Note: the PDK is modified. The flow below ran on ASAP7 with modified .lib files, in which the cells' delays, pin capacitances and power were randomly rescaled. The results are therefore not those of the original ASAP7. The other PDK files (.lef, .gds, wire RC) are unchanged.

--- src/rtl/cpu_pkg.sv ---
// +--------------------------------------------------------------------------+
// | cpu_pkg : shared types and constants for the multi-cycle sequencer       |
// | Rev 1.0 : initial release                                                |
// +--------------------------------------------------------------------------+
`default_nettype none

package cpu_pkg;

   localparam int INSTR_W = 16;
   localparam int OPC_HI  = 15;
   localparam int OPC_LO  = 12;

   localparam logic [OPC_HI-OPC_LO:0] HALT_OPCODE_DEFAULT = 4'hF;

   typedef enum logic [2:0] {
      S_IDLE   = 3'd0,
      S_FETCH  = 3'd1,
      S_DECODE = 3'd2,
      S_EXEC   = 3'd3,
      S_MEM    = 3'd4,
      S_WB     = 3'd5,
      S_HALT   = 3'd6
   } state_t;

endpackage

`default_nettype wire

--- src/rtl/retire_counter.sv ---
// +--------------------------------------------------------------------------+
// | retire_counter : wrapping counter with sync active-low clear and enable  |
// | Rev 1.0 : initial release                                                |
// +--------------------------------------------------------------------------+
`default_nettype none

module retire_counter #(
   parameter int CNT_W = 16
) (
   input  logic             clk,
   input  logic             clr_n,
   input  logic             inc,
   output logic [CNT_W-1:0] count
);

   always_ff @(posedge clk) begin
      if (!clr_n) begin
         count <= '0;
      end else if (inc) begin
         count <= count + 1'b1;
      end
   end

endmodule

`default_nettype wire

--- src/rtl/cpu_sequencer.sv ---
// +--------------------------------------------------------------------------+
// | cpu_sequencer : multi-cycle fetch/decode/exec/mem/wb control sequencer.  |
// | Optional CPU_SINGLE_STEP_EN adds a `step` input gating IDLE -> FETCH.    |
// | Rev 1.0 : initial release                                                |
// +--------------------------------------------------------------------------+
`default_nettype none

module cpu_sequencer
   import cpu_pkg::*;
#(
   parameter int                      PC_W        = 8,
   parameter logic [PC_W-1:0]         RESET_PC    = '0,
   parameter logic [OPC_HI-OPC_LO:0]  HALT_OPCODE = HALT_OPCODE_DEFAULT,
   parameter int                      CNT_W       = 16
) (
   input  logic               clk,
   input  logic               rst_n,
`ifdef CPU_SINGLE_STEP_EN
   input  logic               step,
`endif
   output logic               imem_req,
   output logic [PC_W-1:0]    imem_addr,
   input  logic               imem_ack,
   input  logic [INSTR_W-1:0] imem_rdata,
   output logic [INSTR_W-1:0] instruction,
   input  logic               dec_reg_write,
   input  logic               dec_mem_write,
   input  logic               dec_mem_to_reg,
   output logic               dmem_req,
   output logic               dmem_we,
   input  logic               dmem_ack,
   output logic               rf_we,
   output logic [PC_W-1:0]    pc,
   output logic               halted,
   output logic [CNT_W-1:0]   retired
);

`ifdef CPU_SINGLE_STEP_EN
   localparam state_t RETIRE_NXT = S_IDLE;
`else
   localparam state_t RETIRE_NXT = S_FETCH;
`endif

   state_t state;
   state_t state_nxt;
   logic   retire;

   always_ff @(posedge clk) begin
      if (!rst_n) begin
         state       <= S_IDLE;
         pc          <= RESET_PC;
         instruction <= '0;
      end else begin
         state <= state_nxt;
         if (state == S_FETCH && imem_ack) begin
            instruction <= imem_rdata;
            pc          <= pc + 1'b1;
         end
      end
   end

   always_comb begin
      state_nxt = state;
      retire    = 1'b0;
      case (state)
         S_IDLE: begin
`ifdef CPU_SINGLE_STEP_EN
            if (step) state_nxt = S_FETCH;
`else
            state_nxt = S_FETCH;
`endif
         end
         S_FETCH: begin
            if (imem_ack) state_nxt = S_DECODE;
         end
         S_DECODE: begin
            if (instruction[OPC_HI:OPC_LO] == HALT_OPCODE) state_nxt = S_HALT;
            else                                            state_nxt = S_EXEC;
         end
         S_EXEC: begin
            if (dec_mem_write || dec_mem_to_reg) begin
               state_nxt = S_MEM;
            end else if (dec_reg_write) begin
               state_nxt = S_WB;
            end else begin
               state_nxt = RETIRE_NXT;
               retire    = 1'b1;
            end
         end
         S_MEM: begin
            if (dmem_ack) begin
               if (dec_mem_to_reg) begin
                  state_nxt = S_WB;
               end else begin
                  state_nxt = RETIRE_NXT;
                  retire    = 1'b1;
               end
            end
         end
         S_WB: begin
            state_nxt = RETIRE_NXT;
            retire    = 1'b1;
         end
         S_HALT:  state_nxt = S_HALT;
         default: state_nxt = S_IDLE;
      endcase
   end

   // Strobes are pure decodes of the registered state.
   assign imem_req  = (state == S_FETCH);
   assign imem_addr = pc;
   assign dmem_req  = (state == S_MEM);
   assign dmem_we   = (state == S_MEM) && dec_mem_write;
   assign rf_we     = (state == S_WB);
   assign halted    = (state == S_HALT);

   retire_counter #(
      .CNT_W (CNT_W)
   ) u_retire_counter (
      .clk   (clk),
      .clr_n (rst_n),
      .inc   (retire),
      .count (retired)
   );

endmodule

`default_nettype wire

--- config.mk ---
export PLATFORM = asap7
export DESIGN_NAME = cpu_sequencer
export DESIGN_NICKNAME = d
export VERILOG_FILES = /design/src/rtl/cpu_pkg.sv /design/src/rtl/retire_counter.sv /design/src/rtl/cpu_sequencer.sv
export SDC_FILE = /design/constraint.sdc
export NUM_CORES = 1
export LEC_CHECK = 0
export ABC_AREA = 1
export BC_NLDM_LIB_FILES = /design/modified/asap7sc7p5t_AO_RVT_FF_nldm_211120.lib /design/modified/asap7sc7p5t_INVBUF_RVT_FF_nldm_220122.lib /design/modified/asap7sc7p5t_OA_RVT_FF_nldm_211120.lib /design/modified/asap7sc7p5t_SIMPLE_RVT_FF_nldm_211120.lib /design/modified/asap7sc7p5t_SEQ_RVT_FF_nldm_220123.lib
export BUFFER_PORTS_ARGS = -buffer_cell BUFx2_ASAP7_75t_R
export CORE_MARGIN = 0.5
export CORE_UTILIZATION = 54
export CORNER = BC
export DETAILED_ROUTE_END_ITERATION = 8
export PLACE_DENSITY_LB_ADDON = 0.08
export SKIP_LAST_GASP = 1
export SYNTH_ARGS = -nofsm -noshare
export SYNTH_HDL_FRONTEND = slang
export SYNTH_SLANG_ARGS = --single-unit
--- constraint.sdc ---
# times in ps, capacitances in fF
create_clock -name clk -period 330 [get_ports clk]
set_input_delay 66 -clock clk [delete_from_list [all_inputs] [get_ports clk]]
set_output_delay 66 -clock clk [all_outputs]
set_load 1 [all_outputs]
--- asap7_excerpts/config.mk ---
# Excerpt of asap7/config.mk
# A value set with ?= is a default, which the design's own settings replace.
export DONT_USE_CELLS          = *x1p*_ASAP7* *xp*_ASAP7*
export DONT_USE_CELLS          += SDF* ICG*
export IO_PLACER_H             ?= M4
export IO_PLACER_V             ?= M5
export PLACE_DENSITY ?= 0.60
export MIN_ROUTING_LAYER       ?= M2
export MIN_CLK_ROUTING_LAYER   ?= M4
export MAX_ROUTING_LAYER       ?= M7
--- asap7_excerpts/tech.lef ---
# Excerpt of asap7/lef/asap7_tech_1x_201209.lef
LAYER M2
  TYPE ROUTING ;
  DIRECTION HORIZONTAL ;
  WIDTH 0.018 ;
  PITCH 0.045 0.036 ;
END M2
LAYER M3
  TYPE ROUTING ;
  DIRECTION VERTICAL ;
  PITCH 0.036 ;
  WIDTH 0.018 ;
END M3
LAYER M4
  TYPE ROUTING ;
  DIRECTION HORIZONTAL ;
  PITCH 0.048 ;
  WIDTH 0.024 ;
END M4
LAYER M5
  TYPE ROUTING ;
  DIRECTION VERTICAL ;
  PITCH 0.048 ;
  WIDTH 0.024 ;
END M5
LAYER M6
  TYPE ROUTING ;
  DIRECTION HORIZONTAL ;
  PITCH 0.064 ;
  WIDTH 0.032 ;
END M6
LAYER M7
  TYPE ROUTING ;
  DIRECTION VERTICAL ;
  PITCH 0.064 ;
  WIDTH 0.032 ;
  TYPE ROUTING ;
  DIRECTION VERTICAL ;
END M7
# Excerpt of asap7/lef/asap7sc7p5t_28_R_1x_220121a.lef
SITE asap7sc7p5t
  CLASS CORE ;
  SIZE 0.054 BY 0.270 ;
END asap7sc7p5t
--- asap7_excerpts/setRC.tcl ---
# Excerpt of asap7/setRC.tcl
# Resistance in kohm and capacitance in fF, per um of wire. Final timing uses extracted values instead.
set_layer_rc -layer M2 -resistance 4.62311E-02 -capacitance 1.84542E-01
set_layer_rc -layer M3 -resistance 3.63251E-02 -capacitance 1.53955E-01
set_layer_rc -layer M4 -resistance 2.03083E-02 -capacitance 1.89434E-01
set_layer_rc -layer M5 -resistance 1.93005E-02 -capacitance 1.71593E-01
set_layer_rc -layer M6 -resistance 1.18619E-02 -capacitance 1.76146E-01
set_layer_rc -layer M7 -resistance 1.25311E-02 -capacitance 1.47030E-01
set_wire_rc -signal -resistance 3.23151E-02 -capacitance 1.73323E-01
set_wire_rc -clock -resistance 5.13971E-02 -capacitance 1.44549E-01
--- asap7_excerpts/modified/cells.lib ---
/* Modified .lib (not the original ASAP7 values) */
/* An excerpt, not the whole library; the values are the modified ones that the flow read. Cells:
   for some kinds of gate, the type with the most total area after synthesis of the first run. Some
   cells of the worst setup path after synthesis of the first run are included. Delay tables are
   given for some arcs of that path, cut to the rows and columns near its slews and loads. Further
   tables are examples, with their first few index points only. Units and nominal conditions, the
   same in each file, are given once. Everything else is left out. */
/* /design/modified/asap7sc7p5t_AO_RVT_FF_nldm_211120.lib (modified) */
library (asap7sc7p5t_AO_RVT_FF_nldm_211120) {
  delay_model : table_lookup;
  capacitive_load_unit (1,ff);
  leakage_power_unit : "1pW";
  time_unit : "1ps";
  voltage_unit : "1V";
  nom_voltage : 0.77;
  lu_table_template (delay_template_7x7_x1) {
    variable_1 : input_net_transition;
    variable_2 : total_output_net_capacitance;
  }
  cell (AOI21x1_ASAP7_75t_R) {
    area : 0.11664;
    leakage_power () {
      value : 92.1036;
    }
    pin (Y) {
      direction : output;
      function : "(!A1 * !B) + (!A2 * !B)";
      timing () {
        related_pin : "A1";
        timing_sense : negative_unate;
        timing_type : combinational;
        cell_rise (delay_template_7x7_x1) {
          index_1 ("5, 10, 20");
          index_2 ("0.36, 0.72, 1.44");
          values ( \
            "6.92304, 8.12507, 10.4153", \
            "8.01369, 9.34997, 11.6799", \
            "9.50586, 11.0445, 13.7916" \
          );
        }
      }
    }
    pin (A1) {
      direction : input;
      capacitance : 1.64892;
      rise_capacitance : 1.62696;
      fall_capacitance : 1.64892;
    }
    pin (A2) {
      direction : input;
      capacitance : 1.44939;
      rise_capacitance : 1.44816;
      fall_capacitance : 1.44939;
    }
    pin (B) {
      direction : input;
      capacitance : 1.65135;
      rise_capacitance : 1.65135;
      fall_capacitance : 1.64804;
    }
  }
}
/* /design/modified/asap7sc7p5t_INVBUF_RVT_FF_nldm_220122.lib (modified) */
library (asap7sc7p5t_INVBUF_RVT_FF_nldm_211120) {
  lu_table_template (delay_template_7x7_x1) {
    variable_1 : input_net_transition;
    variable_2 : total_output_net_capacitance;
  }
  cell (BUFx2_ASAP7_75t_R) {
    area : 0.0729;
    leakage_power () {
      value : 133.077;
    }
    pin (Y) {
      direction : output;
      function : "A";
      timing () {
        related_pin : "A";
        timing_sense : positive_unate;
        timing_type : combinational;
        cell_rise (delay_template_7x7_x1) {
          index_1 ("5, 10, 20");
          index_2 ("1.44, 2.88");
          values ( \
            "12.7047, 14.9943", \
            "14.2312, 16.5151", \
            "16.9366, 19.2062" \
          );
        }
      }
    }
    pin (A) {
      direction : input;
      capacitance : 0.703991;
      rise_capacitance : 0.703991;
      fall_capacitance : 0.703581;
    }
  }
  cell (INVx1_ASAP7_75t_R) {
    area : 0.04374;
    leakage_power () {
      value : 43.3795;
    }
    pin (Y) {
      direction : output;
      function : "!A";
    }
    pin (A) {
      direction : input;
      capacitance : 0.690553;
      rise_capacitance : 0.690515;
      fall_capacitance : 0.690553;
    }
  }
  cell (INVx4_ASAP7_75t_R) {
    area : 0.08748;
    pin (Y) {
      direction : output;
      function : "!A";
      timing () {
        related_pin : "A";
        timing_sense : negative_unate;
        timing_type : combinational;
        cell_fall (delay_template_7x7_x1) {
          index_1 ("20, 40, 80, 160");
          index_2 ("2.88, 5.76, 11.52, 23.04");
          values ( \
            "9.76824, 13.6238, 19.5635, 29.0817", \
            "12.2224, 17.4309, 25.3576, 37.2828", \
            "15.1216, 21.9952, 32.4856, 48.5754", \
            "18.1209, 27.3504, 41.3044, 62.6717" \
          );
        }
      }
    }
    pin (A) {
      direction : input;
      capacitance : 2.61923;
      rise_capacitance : 2.61923;
      fall_capacitance : 2.61551;
    }
  }
}
/* /design/modified/asap7sc7p5t_OA_RVT_FF_nldm_211120.lib (modified) */
library (asap7sc7p5t_OA_RVT_FF_nldm_211120) {
  lu_table_template (delay_template_7x7_x1) {
    variable_1 : input_net_transition;
    variable_2 : total_output_net_capacitance;
  }
  power_lut_template (power_template_7x7_x1) {
    variable_1 : input_transition_time;
    variable_2 : total_output_net_capacitance;
  }
  cell (OA21x2_ASAP7_75t_R) {
    area : 0.10206;
    leakage_power () {
      value : 230.866;
    }
    pin (Y) {
      direction : output;
      function : "(A1 * B) + (A2 * B)";
      timing () {
        related_pin : "A1";
        timing_sense : positive_unate;
        timing_type : combinational;
        cell_rise (delay_template_7x7_x1) {
          index_1 ("20, 40");
          index_2 ("1.44, 2.88");
          values ( \
            "25.5036, 28.7136", \
            "30.7658, 34.0561" \
          );
        }
      }
      internal_power () {
        related_pin : "B";
        when : "(!A1 * A2)";
        rise_power (power_template_7x7_x1) {
          index_1 ("5, 10");
          index_2 ("1.44, 2.88");
          values ( \
            "0.223311, 0.233645", \
            "0.217243, 0.226891" \
          );
        }
      }
    }
    pin (A1) {
      direction : input;
      capacitance : 0.884251;
      rise_capacitance : 0.872472;
      fall_capacitance : 0.884251;
    }
    pin (A2) {
      direction : input;
      capacitance : 0.927341;
      rise_capacitance : 0.927341;
      fall_capacitance : 0.927242;
    }
    pin (B) {
      direction : input;
      capacitance : 0.909939;
      rise_capacitance : 0.909939;
      fall_capacitance : 0.89983;
    }
  }
}
/* /design/modified/asap7sc7p5t_SIMPLE_RVT_FF_nldm_211120.lib (modified) */
library (asap7sc7p5t_SIMPLE_RVT_FF_nldm_250407) {
  lu_table_template (delay_template_7x7) {
    variable_1 : input_net_transition;
    variable_2 : total_output_net_capacitance;
  }
  power_lut_template (power_template_7x7) {
    variable_1 : input_transition_time;
    variable_2 : total_output_net_capacitance;
  }
  cell (AND3x1_ASAP7_75t_R) {
    area : 0.08748;
    cell_leakage_power : 112.199;
    leakage_power () {
      value : 112.199;
    }
    pin (Y) {
      direction : output;
      function : "(A * B * C)";
      timing () {
        related_pin : "A";
        timing_sense : positive_unate;
        timing_type : combinational;
        cell_rise (delay_template_7x7) {
          index_1 ("5, 10, 20");
          index_2 ("0.72, 1.44");
          values ( \
            "23.0895, 26.8422", \
            "24.9303, 28.662", \
            "28.5791, 32.3304" \
          );
        }
      }
    }
    pin (A) {
      direction : input;
      capacitance : 0.875451;
      rise_capacitance : 0.874245;
      fall_capacitance : 0.875451;
    }
    pin (B) {
      direction : input;
      capacitance : 0.820679;
      rise_capacitance : 0.820679;
      fall_capacitance : 0.80571;
    }
    pin (C) {
      direction : input;
      capacitance : 0.864859;
      rise_capacitance : 0.864859;
      fall_capacitance : 0.848861;
    }
  }
  cell (NAND2x1_ASAP7_75t_R) {
    area : 0.08748;
    cell_leakage_power : 165.032;
    leakage_power () {
      value : 165.032;
    }
    pin (Y) {
      direction : output;
      function : "(!A) + (!B)";
      timing () {
        related_pin : "B";
        timing_sense : negative_unate;
        timing_type : combinational;
        cell_fall (delay_template_7x7) {
          index_1 ("10, 20, 40");
          index_2 ("0.72, 1.44, 2.88");
          values ( \
            "6.27675, 8.12732, 11.1771", \
            "7.60173, 10.0583, 13.962", \
            "9.10399, 12.4007, 17.5644" \
          );
        }
      }
      internal_power () {
        related_pin : "B";
        rise_power (power_template_7x7) {
          index_1 ("5, 10");
          index_2 ("0.72, 1.44, 2.88");
          values ( \
            "0.155395, 0.169897, 0.183166", \
            "0.14173, 0.154312, 0.168946" \
          );
        }
      }
    }
    pin (A) {
      direction : input;
      capacitance : 1.3703;
      rise_capacitance : 1.3703;
      fall_capacitance : 1.32754;
    }
    pin (B) {
      direction : input;
      capacitance : 1.3723;
      rise_capacitance : 1.37025;
      fall_capacitance : 1.3723;
    }
  }
  cell (NAND2x2_ASAP7_75t_R) {
    area : 0.1458;
    pin (Y) {
      direction : output;
      function : "(!A) + (!B)";
      timing () {
        related_pin : "B";
        timing_sense : negative_unate;
        timing_type : combinational;
        cell_rise (delay_template_7x7) {
          index_1 ("40, 80");
          index_2 ("2.88, 5.76, 11.52, 23.04");
          values ( \
            "17.274, 23.1778, 32.4255, 48.0394", \
            "23.4303, 31.1819, 43.3347, 61.9636" \
          );
        }
      }
    }
    pin (A) {
      direction : input;
      capacitance : 2.66584;
      rise_capacitance : 2.66584;
      fall_capacitance : 2.58596;
    }
    pin (B) {
      direction : input;
      capacitance : 2.82164;
      rise_capacitance : 2.8168;
      fall_capacitance : 2.82164;
    }
  }
  cell (NOR2x1_ASAP7_75t_R) {
    area : 0.08748;
    cell_leakage_power : 59.6348;
    leakage_power () {
      value : 59.6348;
    }
    pin (Y) {
      direction : output;
      function : "(!A * !B)";
      timing () {
        related_pin : "A";
        timing_sense : negative_unate;
        timing_type : combinational;
        cell_rise (delay_template_7x7) {
          index_1 ("5, 10");
          index_2 ("0.72, 1.44, 2.88");
          values ( \
            "10.7772, 13.7777, 19.6464", \
            "12.713, 15.8093, 21.7073" \
          );
        }
      }
    }
    pin (A) {
      direction : input;
      capacitance : 1.41627;
      rise_capacitance : 1.36858;
      fall_capacitance : 1.41627;
    }
    pin (B) {
      direction : input;
      capacitance : 1.43545;
      rise_capacitance : 1.43545;
      fall_capacitance : 1.4329;
    }
  }
  cell (OR4x1_ASAP7_75t_R) {
    area : 0.10206;
    cell_leakage_power : 129.068;
    leakage_power () {
      value : 129.068;
    }
    pin (Y) {
      direction : output;
      function : "(A) + (B) + (C) + (D)";
      timing () {
        related_pin : "A";
        timing_sense : positive_unate;
        timing_type : combinational;
        cell_rise (delay_template_7x7) {
          index_1 ("5, 10");
          index_2 ("0.72, 1.44");
          values ( \
            "16.2113, 19.5584", \
            "18.5276, 21.8788" \
          );
        }
      }
    }
    pin (A) {
      direction : input;
      capacitance : 0.814593;
      rise_capacitance : 0.814593;
      fall_capacitance : 0.812671;
    }
    pin (B) {
      direction : input;
      capacitance : 0.76092;
      rise_capacitance : 0.746659;
      fall_capacitance : 0.76092;
    }
    pin (C) {
      direction : input;
      capacitance : 0.759294;
      rise_capacitance : 0.743586;
      fall_capacitance : 0.759294;
    }
    pin (D) {
      direction : input;
      capacitance : 0.781749;
      rise_capacitance : 0.764671;
      fall_capacitance : 0.781749;
    }
  }
}
/* /design/modified/asap7sc7p5t_SEQ_RVT_FF_nldm_220123.lib (modified) */
library (asap7sc7p5t_SEQ_RVT_FF_nldm_220123) {
  lu_table_template (delay_template_7x7) {
    variable_1 : input_net_transition;
    variable_2 : total_output_net_capacitance;
  }
  power_lut_template (passive_power_template_7x1) {
    variable_1 : input_transition_time;
  }
  cell (DFFHQNx1_ASAP7_75t_R) {
    area : 0.2916;
    leakage_power () {
      value : 167.275;
    }
    pin (QN) {
      direction : output;
      function : "IQN";
      timing () {
        related_pin : "CLK";
        timing_sense : non_unate;
        timing_type : rising_edge;
        cell_rise (delay_template_7x7) {
          index_1 ("5, 10, 20");
          index_2 ("2.88, 5.76, 11.52");
          values ( \
            "47.2115, 57.3309, 75.0447", \
            "48.9201, 59.0623, 76.7906", \
            "51.8045, 61.9256, 79.6378" \
          );
        }
      }
    }
    pin (CLK) {
      direction : input;
      capacitance : 0.579431;
      rise_capacitance : 0.574368;
      fall_capacitance : 0.579431;
      internal_power () {
        when : "(!D * !QN)";
        fall_power (passive_power_template_7x1) {
          index_1 ("5, 10, 20");
          values ( \
            "0.773734, 0.767489, 0.76193" \
          );
        }
      }
    }
    pin (D) {
      direction : input;
      capacitance : 0.689698;
      rise_capacitance : 0.689698;
      fall_capacitance : 0.687374;
    }
    ff (IQN,IQNN) {
      clocked_on : "CLK";
      next_state : "!D";
    }
  }
}
(results with the modified .lib)
; ---- Use of the excerpt's cells after synthesis of the first run
[synth_cell_usage]
columns = cell, n, total_area_um2
row1 = DFFHQNx1, 43, 12.539
row2 = NAND2x1, 50, 4.374
row3 = OA21x2, 38, 3.878
row4 = INVx1, 62, 2.712
row5 = NOR2x1, 20, 1.750
row6 = BUFx2, 13, 0.948
row7 = AOI21x1, 7, 0.816
row8 = AND3x1, 8, 0.700
row9 = NAND2x2, 4, 0.583
row10 = INVx4, 4, 0.350
row11 = OR4x1, 1, 0.102
row12 = other types (15), 59, 7.130
row13 = all cells, 309, 35.881

; ---- Cell delays on the worst setup path before layout of the first run
; Ideal clock, no wire load.
[synth_launch]
path_kind = register -> register
launch_clk_at_ps = 0.0
[synth_arcs]
columns = cell, pins, edge_in_out, input_slew_ps, output_load_fF, cell_delay_ps, out_arrival_ps
row1 = DFFHQNx1, CLK -> QN, rise -> rise, 0.0, 7.13, 59.8, 59.8
row2 = INVx4, A -> Y, rise -> fall, 55.2, 8.87, 24.0, 83.8
row3 = NAND3x2, A -> Y, fall -> rise, 30.8, 2.62, 16.2, 99.9
row4 = INVx4, A -> Y, rise -> fall, 29.4, 4.77, 13.9, 113.8
row5 = NAND2x2, A -> Y, fall -> rise, 17.1, 6.06, 18.4, 132.2
row6 = NAND2x2, B -> Y, rise -> fall, 24.9, 16.63, 27.1, 159.2
row7 = NAND2x2, B -> Y, fall -> rise, 43.1, 9.10, 29.3, 188.5
row8 = OA21x2, A1 -> Y, rise -> rise, 38.7, 1.37, 30.3, 218.8
row9 = NAND2x1, B -> Y, rise -> fall, 11.8, 1.33, 8.2, 226.9
row10 = INVx2, A -> Y, fall -> rise, 11.3, 0.69, 7.3, 234.2
[synth_path_end]
arrival_ps = 234.2
required_ps = 313.2
setup_slack_ps = 78.9

(results with the modified .lib)
==> summary.md, run 1 <==
| Metric | Value |
|---|---|
| PD cells | `11100 mW/mm²` |
| Post-Syn Instances | `309` |
| Most common cell after layout, fill and taps aside | `BUFx2` |
| Buf/Inv on CP | `4` |
| Fin Setup TNS | `0 ps` |
| CP max stage delay | `77 ps` |
| Reg2reg path depth | `7` |
| Power Total | `0.476 mW` |
| Synth Warn # | `1` |
| Area grow syn2layout | `19.8%` |
| H-tree levels | `2` |
| Via density | `between 5 and 6` |
| Gr usage total | `0.0893` |
| Total clock sinks | `43` |
| CTS Buffer Depth | `2` |
| Worst Hold Class | `in -> reg` |
| Pin count of the biggest net entering global routing | `34` |
| Pre-antenna DRT Iters | `2` |
| Slew margin rel. | `0.556` |
| Status | `completed` |
| Die H | `9.15 µm` |
| Unique masters post-synth | `26` |
| Crit share post-route | `0.906` |
| IO Port Bufs | `75` |
| Critical Path End Type | `primary output` |
| Most frequent cells in the layout | `80 x BUFx2, 63 x INVx1, 50 x NAND2x1` |
| Post-CTS resize count | `0` |
| Hold buffers post-CTS | `0` |
| Worst-Margin Slew | `142 ps` |
| VDD IR max | `0.00277 V` |
| Post-DP HPWL | `437 µm` |
| N_diodes | `0` |
| Global-route wire length before repair | `997 µm` |
| WP data required | `264 ps` |
| CTS tree | `done` |
| CP Class | `reg -> out` |
| DIE WIDTH | `approximately 9 µm` |
| WP data arrival | `233 ps` |
| Final setup viols | `0` |
| CP Depth | `6` |
| Tmin final | `299 ps` |
| Residual DRC | `0` |
| Initial drt markers | `18` |
| Critical path peak fanout | `5` |
| Multi-input gate area in the final layout | `18.3 µm²` |
| Filler cells | `around 390` |
| Post-CTS Setup Bufs | `0` |
| Hold Path Stages | `2` |
| GPL Wtd Cong | `approximately 0.54` |
| Clock Latency Late Sink | `42 ps` |
| Fmax | `3350 MHz` |
| Die ar. | `83.7 µm²` |
| Row cnt | `30` |
| Vias in the first global route | `roughly 2500` |
| Via count | `around 2500` |
| Layout cell share with drive strength beyond 1 | `0.408` |
| Syn Nets | `between 300 and 400` |
| Startpoint Class | `flop` |
| Io pins | `76` |
| P_leak | `approximately 41 nW` |
| Max Slew Vio Count | `0` |
| Final Hold Fails | `0` |
| Max-Cap Viols | `0` |
| Total wire length | `570 µm` |
| Final net count | `402` |
| CTS clk-pin slew, worst paths | `31 ps` |
| Yosys reg bits | `43` |
| Final antenna-violating net count | `0` |
| Slowest CP cell | `DFFHQNx1` |
| Starting Density | `0.547` |
| Max Clock Skew | `4.03 ps` |
| Cell area after synthesis | `~36 µm²` |
| RSZ-0062 raised after global routing | `no` |
| CTS buffer count | `5` |
| Register area share after synthesis | `0.349` |
| Post-DR wirelength/cell | `1.30 µm` |
| CP cell instances | `INVx4 > NAND2x1 > INVx1 > NAND2x1 > INVx1 > BUFx2` |
| Core Region | `approximately 66 µm²` |
| Avg Synthesized Cell Area | `0.116 µm²` |
| Total area of sequential cells | `12.5 µm²` |
| CTS root buf | `BUFx2` |
| Grt ovf | `0` |
| Kind of cell adding the most delay to the critical path | `buffers and inverters` |
registers in the layout, indices dropped and copies added (netlist names):
name / count
u_retire_counter.count: 16
instruction: 16
imem_addr: 8
state: 3
routing by layer:
| layer | vias to the layer above | wire length (µm) | share of wire | GRT usage |
|---|---|---|---|---|
| M7 | - | 0 | 0 | 0 |
| M1 | 1070 | - | - | - |
| M4 | 45 | 38 | 0.067 | 0.0350 |
| M2 | 1292 | 231 | 0.41 | 0.189 |
| M5 | 0 | 25 | 0.044 | 0.0320 |
| M6 | 0 | 0 | 0 | 0 |
| M3 | 112 | 275 | 0.48 | 0.178 |
final timing paths:
kind | start | endpoint | slack, ps
worst max-delay path | state[2] | dmem_req | 31
worst min-delay path | imem_rdata[8] | instruction[8] | 38
worst max register to register | state[2] | u_retire_counter.count[8] | 61
worst min register to register | u_retire_counter.count[4] | u_retire_counter.count[4] | 58
cells in the mapped netlist (all sizes together):
cell / n / area, µm²
OA21: 38 / 3.88
BUF: 15 / 1.12
AND3: 9 / 0.802
AO221: 1 / 0.146
NOR2: 23 / 2.19
AO31: 1 / 0.233
OAI21: 4 / 0.467
OR4: 1 / 0.102
DFFHQN: 43 / 12.5
AOI21: 7 / 0.816
AND2: 1 / 0.0875
AO21: 9 / 0.802
AOI211: 4 / 0.700
AO211: 1 / 0.233
INV: 81 / 3.95
NAND3: 17 / 2.86
NAND2: 54 / 4.96
cells by family after synthesis:
kind of cell	after synthesis	synth area share
and+or+nand+nor	105	0.306
buffers and inverters	96	0.141
AOI/OAI and AO/OA	65	0.203
DFF	43	0.349
layout make-up:
cell class	instances	area share
timing repair buffer	78	0.133
sequential	43	0.292
clock inverter	1	0.00102
clock buffer	7	0.0166
tap	60	0.0407
multi-input combinational	170	0.425
inverter	81	0.0919
report_power, final:
group          leakage, nW  switching [mW]  internal [mW]
combinational         32.8          0.0776         0.0485
sequential            7.83          0.0146          0.236
clock                0.820          0.0699         0.0297
total                 41.5           0.162          0.314
through the flow:
stage          setup WS (ps)  area [µm²]  std cells  utilization  hold WS (ps)
6_report                31.1        43.0        440        0.655          38.4
5_1_grt                 20.3        43.0        440        0.655          36.3
4_1_cts                 29.5        43.0        440        0.655          38.2
3_5_place_dp            53.5        42.2        432        0.644          56.1
3_3_place_gp            55.0        42.2        432        0.644          56.7
2_1_floorplan           78.9        35.9        309            -          53.0
Power figures use the tool's default switching activity.
==> run 2, diff against run 1 <==
--- a/config.mk
+++ b/config.mk
@@ -13,6 +13,7 @@
 export CORNER = BC
 export DETAILED_ROUTE_END_ITERATION = 8
 export PLACE_DENSITY_LB_ADDON = 0.08
+export RECOVER_POWER = 50
 export SKIP_LAST_GASP = 1
 export SYNTH_ARGS = -nofsm -noshare
 export SYNTH_HDL_FRONTEND = slang
(results with the modified .lib)
==> run 2 against run 1 <==
  * Sequential power barely moved
  * Critical path depth did not move
  * Sequential cell count stayed put
  * Final area is essentially flat
  * Setup slack stayed put
  * Largest cell class unchanged
==> summary.md, run 2 (same netlist as run 1, synthesis figures left out) <==
| Metric | Value |
|---|---|
| Post-CTS Setup Bufs | `0 (unchanged)` |
| Status | `completed` |
| Design Area, Final | `43.0 µm² (about the same)` |
| Row cnt | `30 (unchanged)` |
| Hold buffers post-CTS | `0 (unchanged)` |
| Post-CTS resize count | `0 (unchanged)` |
| Total wire length | `570 µm (unchanged)` |
| Final worst slack | `31.1 ps (unchanged)` |
| Final setup viols | `0 (unchanged)` |
| Most frequent cells in the layout | `80 x BUFx2, 64 x INVx1, 50 x NAND2x1` |
| Final Hold Fails | `0 (unchanged)` |
| Io pins | `76 (unchanged)` |
| Critical path peak fanout | `5 (unchanged)` |
| Global-route wire length before repair | `997 µm (unchanged)` |
| Filler cells | `390 (+0.26%)` |
| Initial drt markers | `18 (unchanged)` |
| DIE WIDTH | `9.15 µm (unchanged)` |
| VDD IR max | `0.00277 V (-0.18%)` |
| WHS | `38.4 ps (unchanged)` |
| Pin count of the biggest net entering global routing | `34 (unchanged)` |
| Clock Latency Late Sink | `42 ps (about the same)` |
| Layout cell share with drive strength beyond 1 | `0.405 (-0.00263)` |
| Most common cell after layout, fill and taps aside | `BUFx2` |
| Worst Hold Class | `in -> reg` |
| Placed Area | `42.2 µm² (unchanged)` |
| Post-Place Cells | `432 (unchanged)` |
| Grt ovf | `0 (unchanged)` |
| CP Class | `reg -> out` |
| Startpoint Class | `flop` |
| PD cells | `11100 mW/mm² (about the same)` |
| CTS tree | `done` |
| WP data arrival | `233 ps (about the same)` |
| Dpl ws | `53.5 ps (unchanged)` |
| P_leak | `41.4 nW (about the same)` |
| Fin Setup TNS | `0 ps (unchanged)` |
| Die ar. | `83.7 µm² (unchanged)` |
| Residual DRC | `0 (unchanged)` |
| Crit share post-route | `0.906 (unchanged)` |
| Power Total | `0.476 mW (about the same)` |
| H-tree levels | `2 (unchanged)` |
| Critical Path End Type | `primary output` |
| Total area of sequential cells | `12.5 µm² (unchanged)` |
| N_diodes | `0 (unchanged)` |
| Worst-Margin Slew | `142 ps (unchanged)` |
| Final Non-Filler Cells | `440 (unchanged)` |
| CTS clk-pin slew, worst paths | `31 ps (about the same)` |
| Max Slew Vio Count | `0 (unchanged)` |
| Via density | `5.73 (unchanged)` |
| Max-Cap Viols | `0 (unchanged)` |
| Fmax | `3350 MHz (unchanged)` |
| Final design utilization | `0.655 (about the same)` |
| Tmin final | `299 ps (unchanged)` |
| Vias in the first global route | `2524 (unchanged)` |
| Core Region | `65.6 µm² (unchanged)` |
| Via count | `2519 (unchanged)` |
| Area grow syn2layout | `19.8% (about the same)` |
| WP data required | `264 ps (about the same)` |
| Post-DP HPWL | `437 µm (unchanged)` |
| Starting Density | `0.547 (unchanged)` |
| Gr usage total | `0.0893 (unchanged)` |
| CTS root buf | `BUFx2` |
| Final antenna-violating net count | `0 (unchanged)` |
| CTS Buffer Depth | `2 (unchanged)` |
| Multi-input gate area in the final layout | `18.3 µm² (unchanged)` |
| CTS buffer count | `5 (unchanged)` |
| Max Clock Skew | `4.03 ps (unchanged)` |
| Final net count | `402 (unchanged)` |
| IO Port Bufs | `75 (unchanged)` |
| Die H | `9.15 µm (unchanged)` |
| RSZ-0062 raised after global routing | `no` |
| Slew margin rel. | `0.556 (unchanged)` |
| GPL Wtd Cong | `0.535 (unchanged)` |
| Post-DR wirelength/cell | `1.30 µm (unchanged)` |
| Total clock sinks | `43 (unchanged)` |
| Pre-antenna DRT Iters | `2 (unchanged)` |
run 2: worst max-delay path, cell delays in order (launching register included):
cell,delay (ps)
DFFHQNx1,77
INVx4,20
NAND2x1,16
INVx1,21
NAND2x1,18
INVx1,19
BUFx2,19
run 2: cell type report:
| type | instances | area share |
|---|---|---|
| tap | 60 | 0.0407 |
| timing repair buffer | 78 | 0.133 |
| multi-input combinational | 170 | 0.425 |
| inverter | 81 | 0.0916 |
| clock inverter | 1 | 0.00102 |
| clock buffer | 7 | 0.0166 |
| sequential | 43 | 0.292 |
run 2: worst paths after layout:
| kind | endpoint | startpoint | slack (ps) | cells after the start |
|---|---|---|---|---|
| max | dmem_req | state[2] | 31 | 6 |
| min | instruction[8] | imem_rdata[8] | 38 | 2 |
| max reg2reg | u_retire_counter.count[8] | state[2] | 61 | 7 |
| min reg2reg | u_retire_counter.count[4] | u_retire_counter.count[4] | 58 | 1 |
run 2: metal layers:
layer  GRT usage  wire length [µm]
M2         0.189               231
M3         0.178               275
M4        0.0350                38
M5        0.0320                25
M6             0                 0
M7             0                 0
run 2: report_power, final:
| group | internal [mW] | total (mW) | switching (mW) | leakage, nW |
|---|---|---|---|---|
| clock | 0.0297 | 0.0995 | 0.0699 | 0.820 |
| sequential | 0.236 | 0.251 | 0.0146 | 7.83 |
| combinational | 0.0484 | 0.126 | 0.0772 | 32.8 |
==> run 3, diff against run 2 <==
==> constraint.sdc (replaced) <==
# times in ps, capacitances in fF
create_clock -name clk -period 320 [get_ports clk]
set_input_delay 64 -clock clk [delete_from_list [all_inputs] [get_ports clk]]
set_output_delay 64 -clock clk [all_outputs]
set_load 1 [all_outputs]
(results with the modified .lib)
==> run 3 against run 2 <==
  * Global-route usage down 0.14 points
  * Clock skew fell by 0.58 ps
  * Sequential power increased by 3%
  * Largest cell class unchanged
  * Highest routed layer unchanged
==> summary.md, run 3 (same netlist as run 1, synthesis figures left out) <==
| Metric | Value |
|---|---|
| Design Area, Final | `43.0 µm² (about the same)` |
| WP data arrival | `233 ps (about the same)` |
| Die ar. | `83.7 µm² (unchanged)` |
| Tmin final | `297 ps` |
| Hold buffers post-CTS | `0 (unchanged)` |
| M3 Wirelength | `266 µm (-3.3%)` |
| Status | `completed` |
| Global-route wire length before repair | `992 µm (-0.50%)` |
| N_diodes | `0 (unchanged)` |
| Critical path peak fanout | `5 (unchanged)` |
| Residual DRC | `0 (unchanged)` |
| CTS root buf | `BUFx2` |
| Worst Hold Class | `in -> reg` |
| Clock Latency Late Sink | `41 ps (about the same)` |
| Post-CTS resize count | `0 (unchanged)` |
| Vias in the first global route | `2521 (-0.12%)` |
| Final net count | `402 (unchanged)` |
| Post-DR wirelength/cell | `1.28 µm (-1.5%)` |
| Critical Path End Type | `primary output` |
| Core Region | `65.6 µm² (unchanged)` |
| Critical Path Start | `state[2]` |
| Layout cell share with drive strength beyond 1 | `0.406 (+0.00107)` |
| Post-DP HPWL | `433 µm (-0.82%)` |
| RSZ-0062 raised after global routing | `no` |
| CTS Buffer Depth | `2 (unchanged)` |
| Pin count of the biggest net entering global routing | `34 (unchanged)` |
| Io pins | `76 (unchanged)` |
| RR Startpoint | `state[2]` |
| Crit share post-route | `0.930` |
| Power Total | `0.493 mW (+3.7%)` |
| Fmax | `around 3400 MHz` |
| Worst-Margin Slew | `145 ps (+2.69 ps)` |
| Max-Cap Viols | `0 (unchanged)` |
| Slowest CP cell | `DFFHQNx1` |
| Startpoint Class | `flop` |
| DIE WIDTH | `9.15 µm (unchanged)` |
| Gr usage total | `0.0879 (-0.00138)` |
| VDD IR max | `0.00272 V (-1.6%)` |
| IO Port Bufs | `75 (unchanged)` |
| Slew margin rel. | `0.548 (-0.00840)` |
| WHS | `37.1 ps (-1.30 ps)` |
| Critical hold path startpoint | `imem_rdata[8]` |
| M4 WL | `38 µm (unchanged)` |
| Initial drt markers | `28 (+10)` |
| Most frequent cells in the layout | `80 x BUFx2, 63 x INVx1, 50 x NAND2x1` |
| H-tree levels | `2 (unchanged)` |
| Filler cells | `413 (+5.9%)` |
| Starting Density | `0.547 (unchanged)` |
| CTS clk-pin slew, worst paths | `30 ps (about the same)` |
| Row cnt | `30 (unchanged)` |
| Via density | `5.62 (-1.8%)` |
| Max Slew Vio Count | `0 (unchanged)` |
| Post-CTS Setup Bufs | `0 (unchanged)` |
| Die H | `9.15 µm (unchanged)` |
| Most common cell after layout, fill and taps aside | `BUFx2` |
| CP Class | `reg -> out` |
| Placed Area | `42.2 µm² (unchanged)` |
| P_leak | `41.5 nW (+0.23%)` |
| Area grow syn2layout | `19.8% (about the same)` |
| Final setup viols | `0 (unchanged)` |
| WP data required | `256 ps (-8 ps)` |
| PD cells | `11500 mW/mm² (+3.6%)` |
| Max Clock Skew | `3.45 ps (-0.580 ps)` |
| Total clock sinks | `43 (unchanged)` |
| CP max stage delay | `77 ps (about the same)` |
| Final antenna-violating net count | `0 (unchanged)` |
| Routed length on M2 | `230 µm (-0.43%)` |
| CTS buffer count | `5 (unchanged)` |
| Pre-antenna DRT Iters | `3 (+1)` |
| GPL Wtd Cong | `0.535 (about the same)` |
| Grt ovf | `0 (unchanged)` |
| Final Hold Fails | `0 (unchanged)` |
| CP cell instances | `INVx4 > NAND2x1 > INVx1 > NAND2x1 > INVx1 > BUFx2` |
| Via count | `2467 (-2.1%)` |
| CTS tree | `done` |
| Fin Setup TNS | `0 ps (unchanged)` |
| Total wire length | `560 µm (-1.8%)` |
==> run 3: cell types whose count changed in the layout (fill, tap and decap cells not counted) <==
| cell | change |
|---|---|
| BUFx12 | +1 |
| BUFx8 | -1 |
| INVx1 | -1 |
==> run 3: stage by stage <==
step | utilization | worst slack, ps | cells
2_1_floorplan | - | 68.9 | 309
3_3_place_gp | 0.644 | 46.9 | 432
3_5_place_dp | 0.644 | 45.4 | 432
4_1_cts | 0.656 | 21.4 | 439
5_1_grt | 0.655 | 13.1 | 439
6_report | 0.655 | 22.5 | 439
==> run 3: report_power, final <==
| group | internal (mW) | switching (mW) |
|---|---|---|
| clock network | 0.0345 | 0.0710 |
| logic | 0.0500 | 0.0794 |
| registers | 0.243 | 0.0150 |
| total | 0.328 | 0.165 |
==> run 3: area by class of cell <==
cell class	instances	area, µm²	share of cell area
inverter	81	3.94	0.0916
sequential	43	12.5	0.292
clock buffer	7	0.773	0.0180
tap	60	1.75	0.0407
timing repair buffer	78	5.73	0.133
multi-input combinational	170	18.3	0.425
==> run 3: critical path, delay by kind of cell (launching register included) <==
kind / cells / cell delay, ps
AND/OR/NAND/NOR: 2 / 34
flip-flops: 1 / 77
buffers and inverters: 4 / 80
==> run 3: path summary, 6_finish.rpt <==
check / slack, ps / depth (start not counted) / endpoint
min reg2reg: 58 / 1 / u_retire_counter.count[4]
max reg2reg: 51 / 7 / u_retire_counter.count[8]
min: 37 / 2 / instruction[8]
max: 23 / 6 / dmem_req
==> run 3: per-layer routing <==
metal / share of wire / track usage / vias to the layer above
M3: 0.48 / 0.179 / 107
M6: 0 / 0 / 0
M1: - / - / 1069
M2: 0.41 / 0.185 / 1246
M4: 0.068 / 0.0326 / 45
M5: 0.043 / 0.0305 / 0
M7: 0 / 0 / -
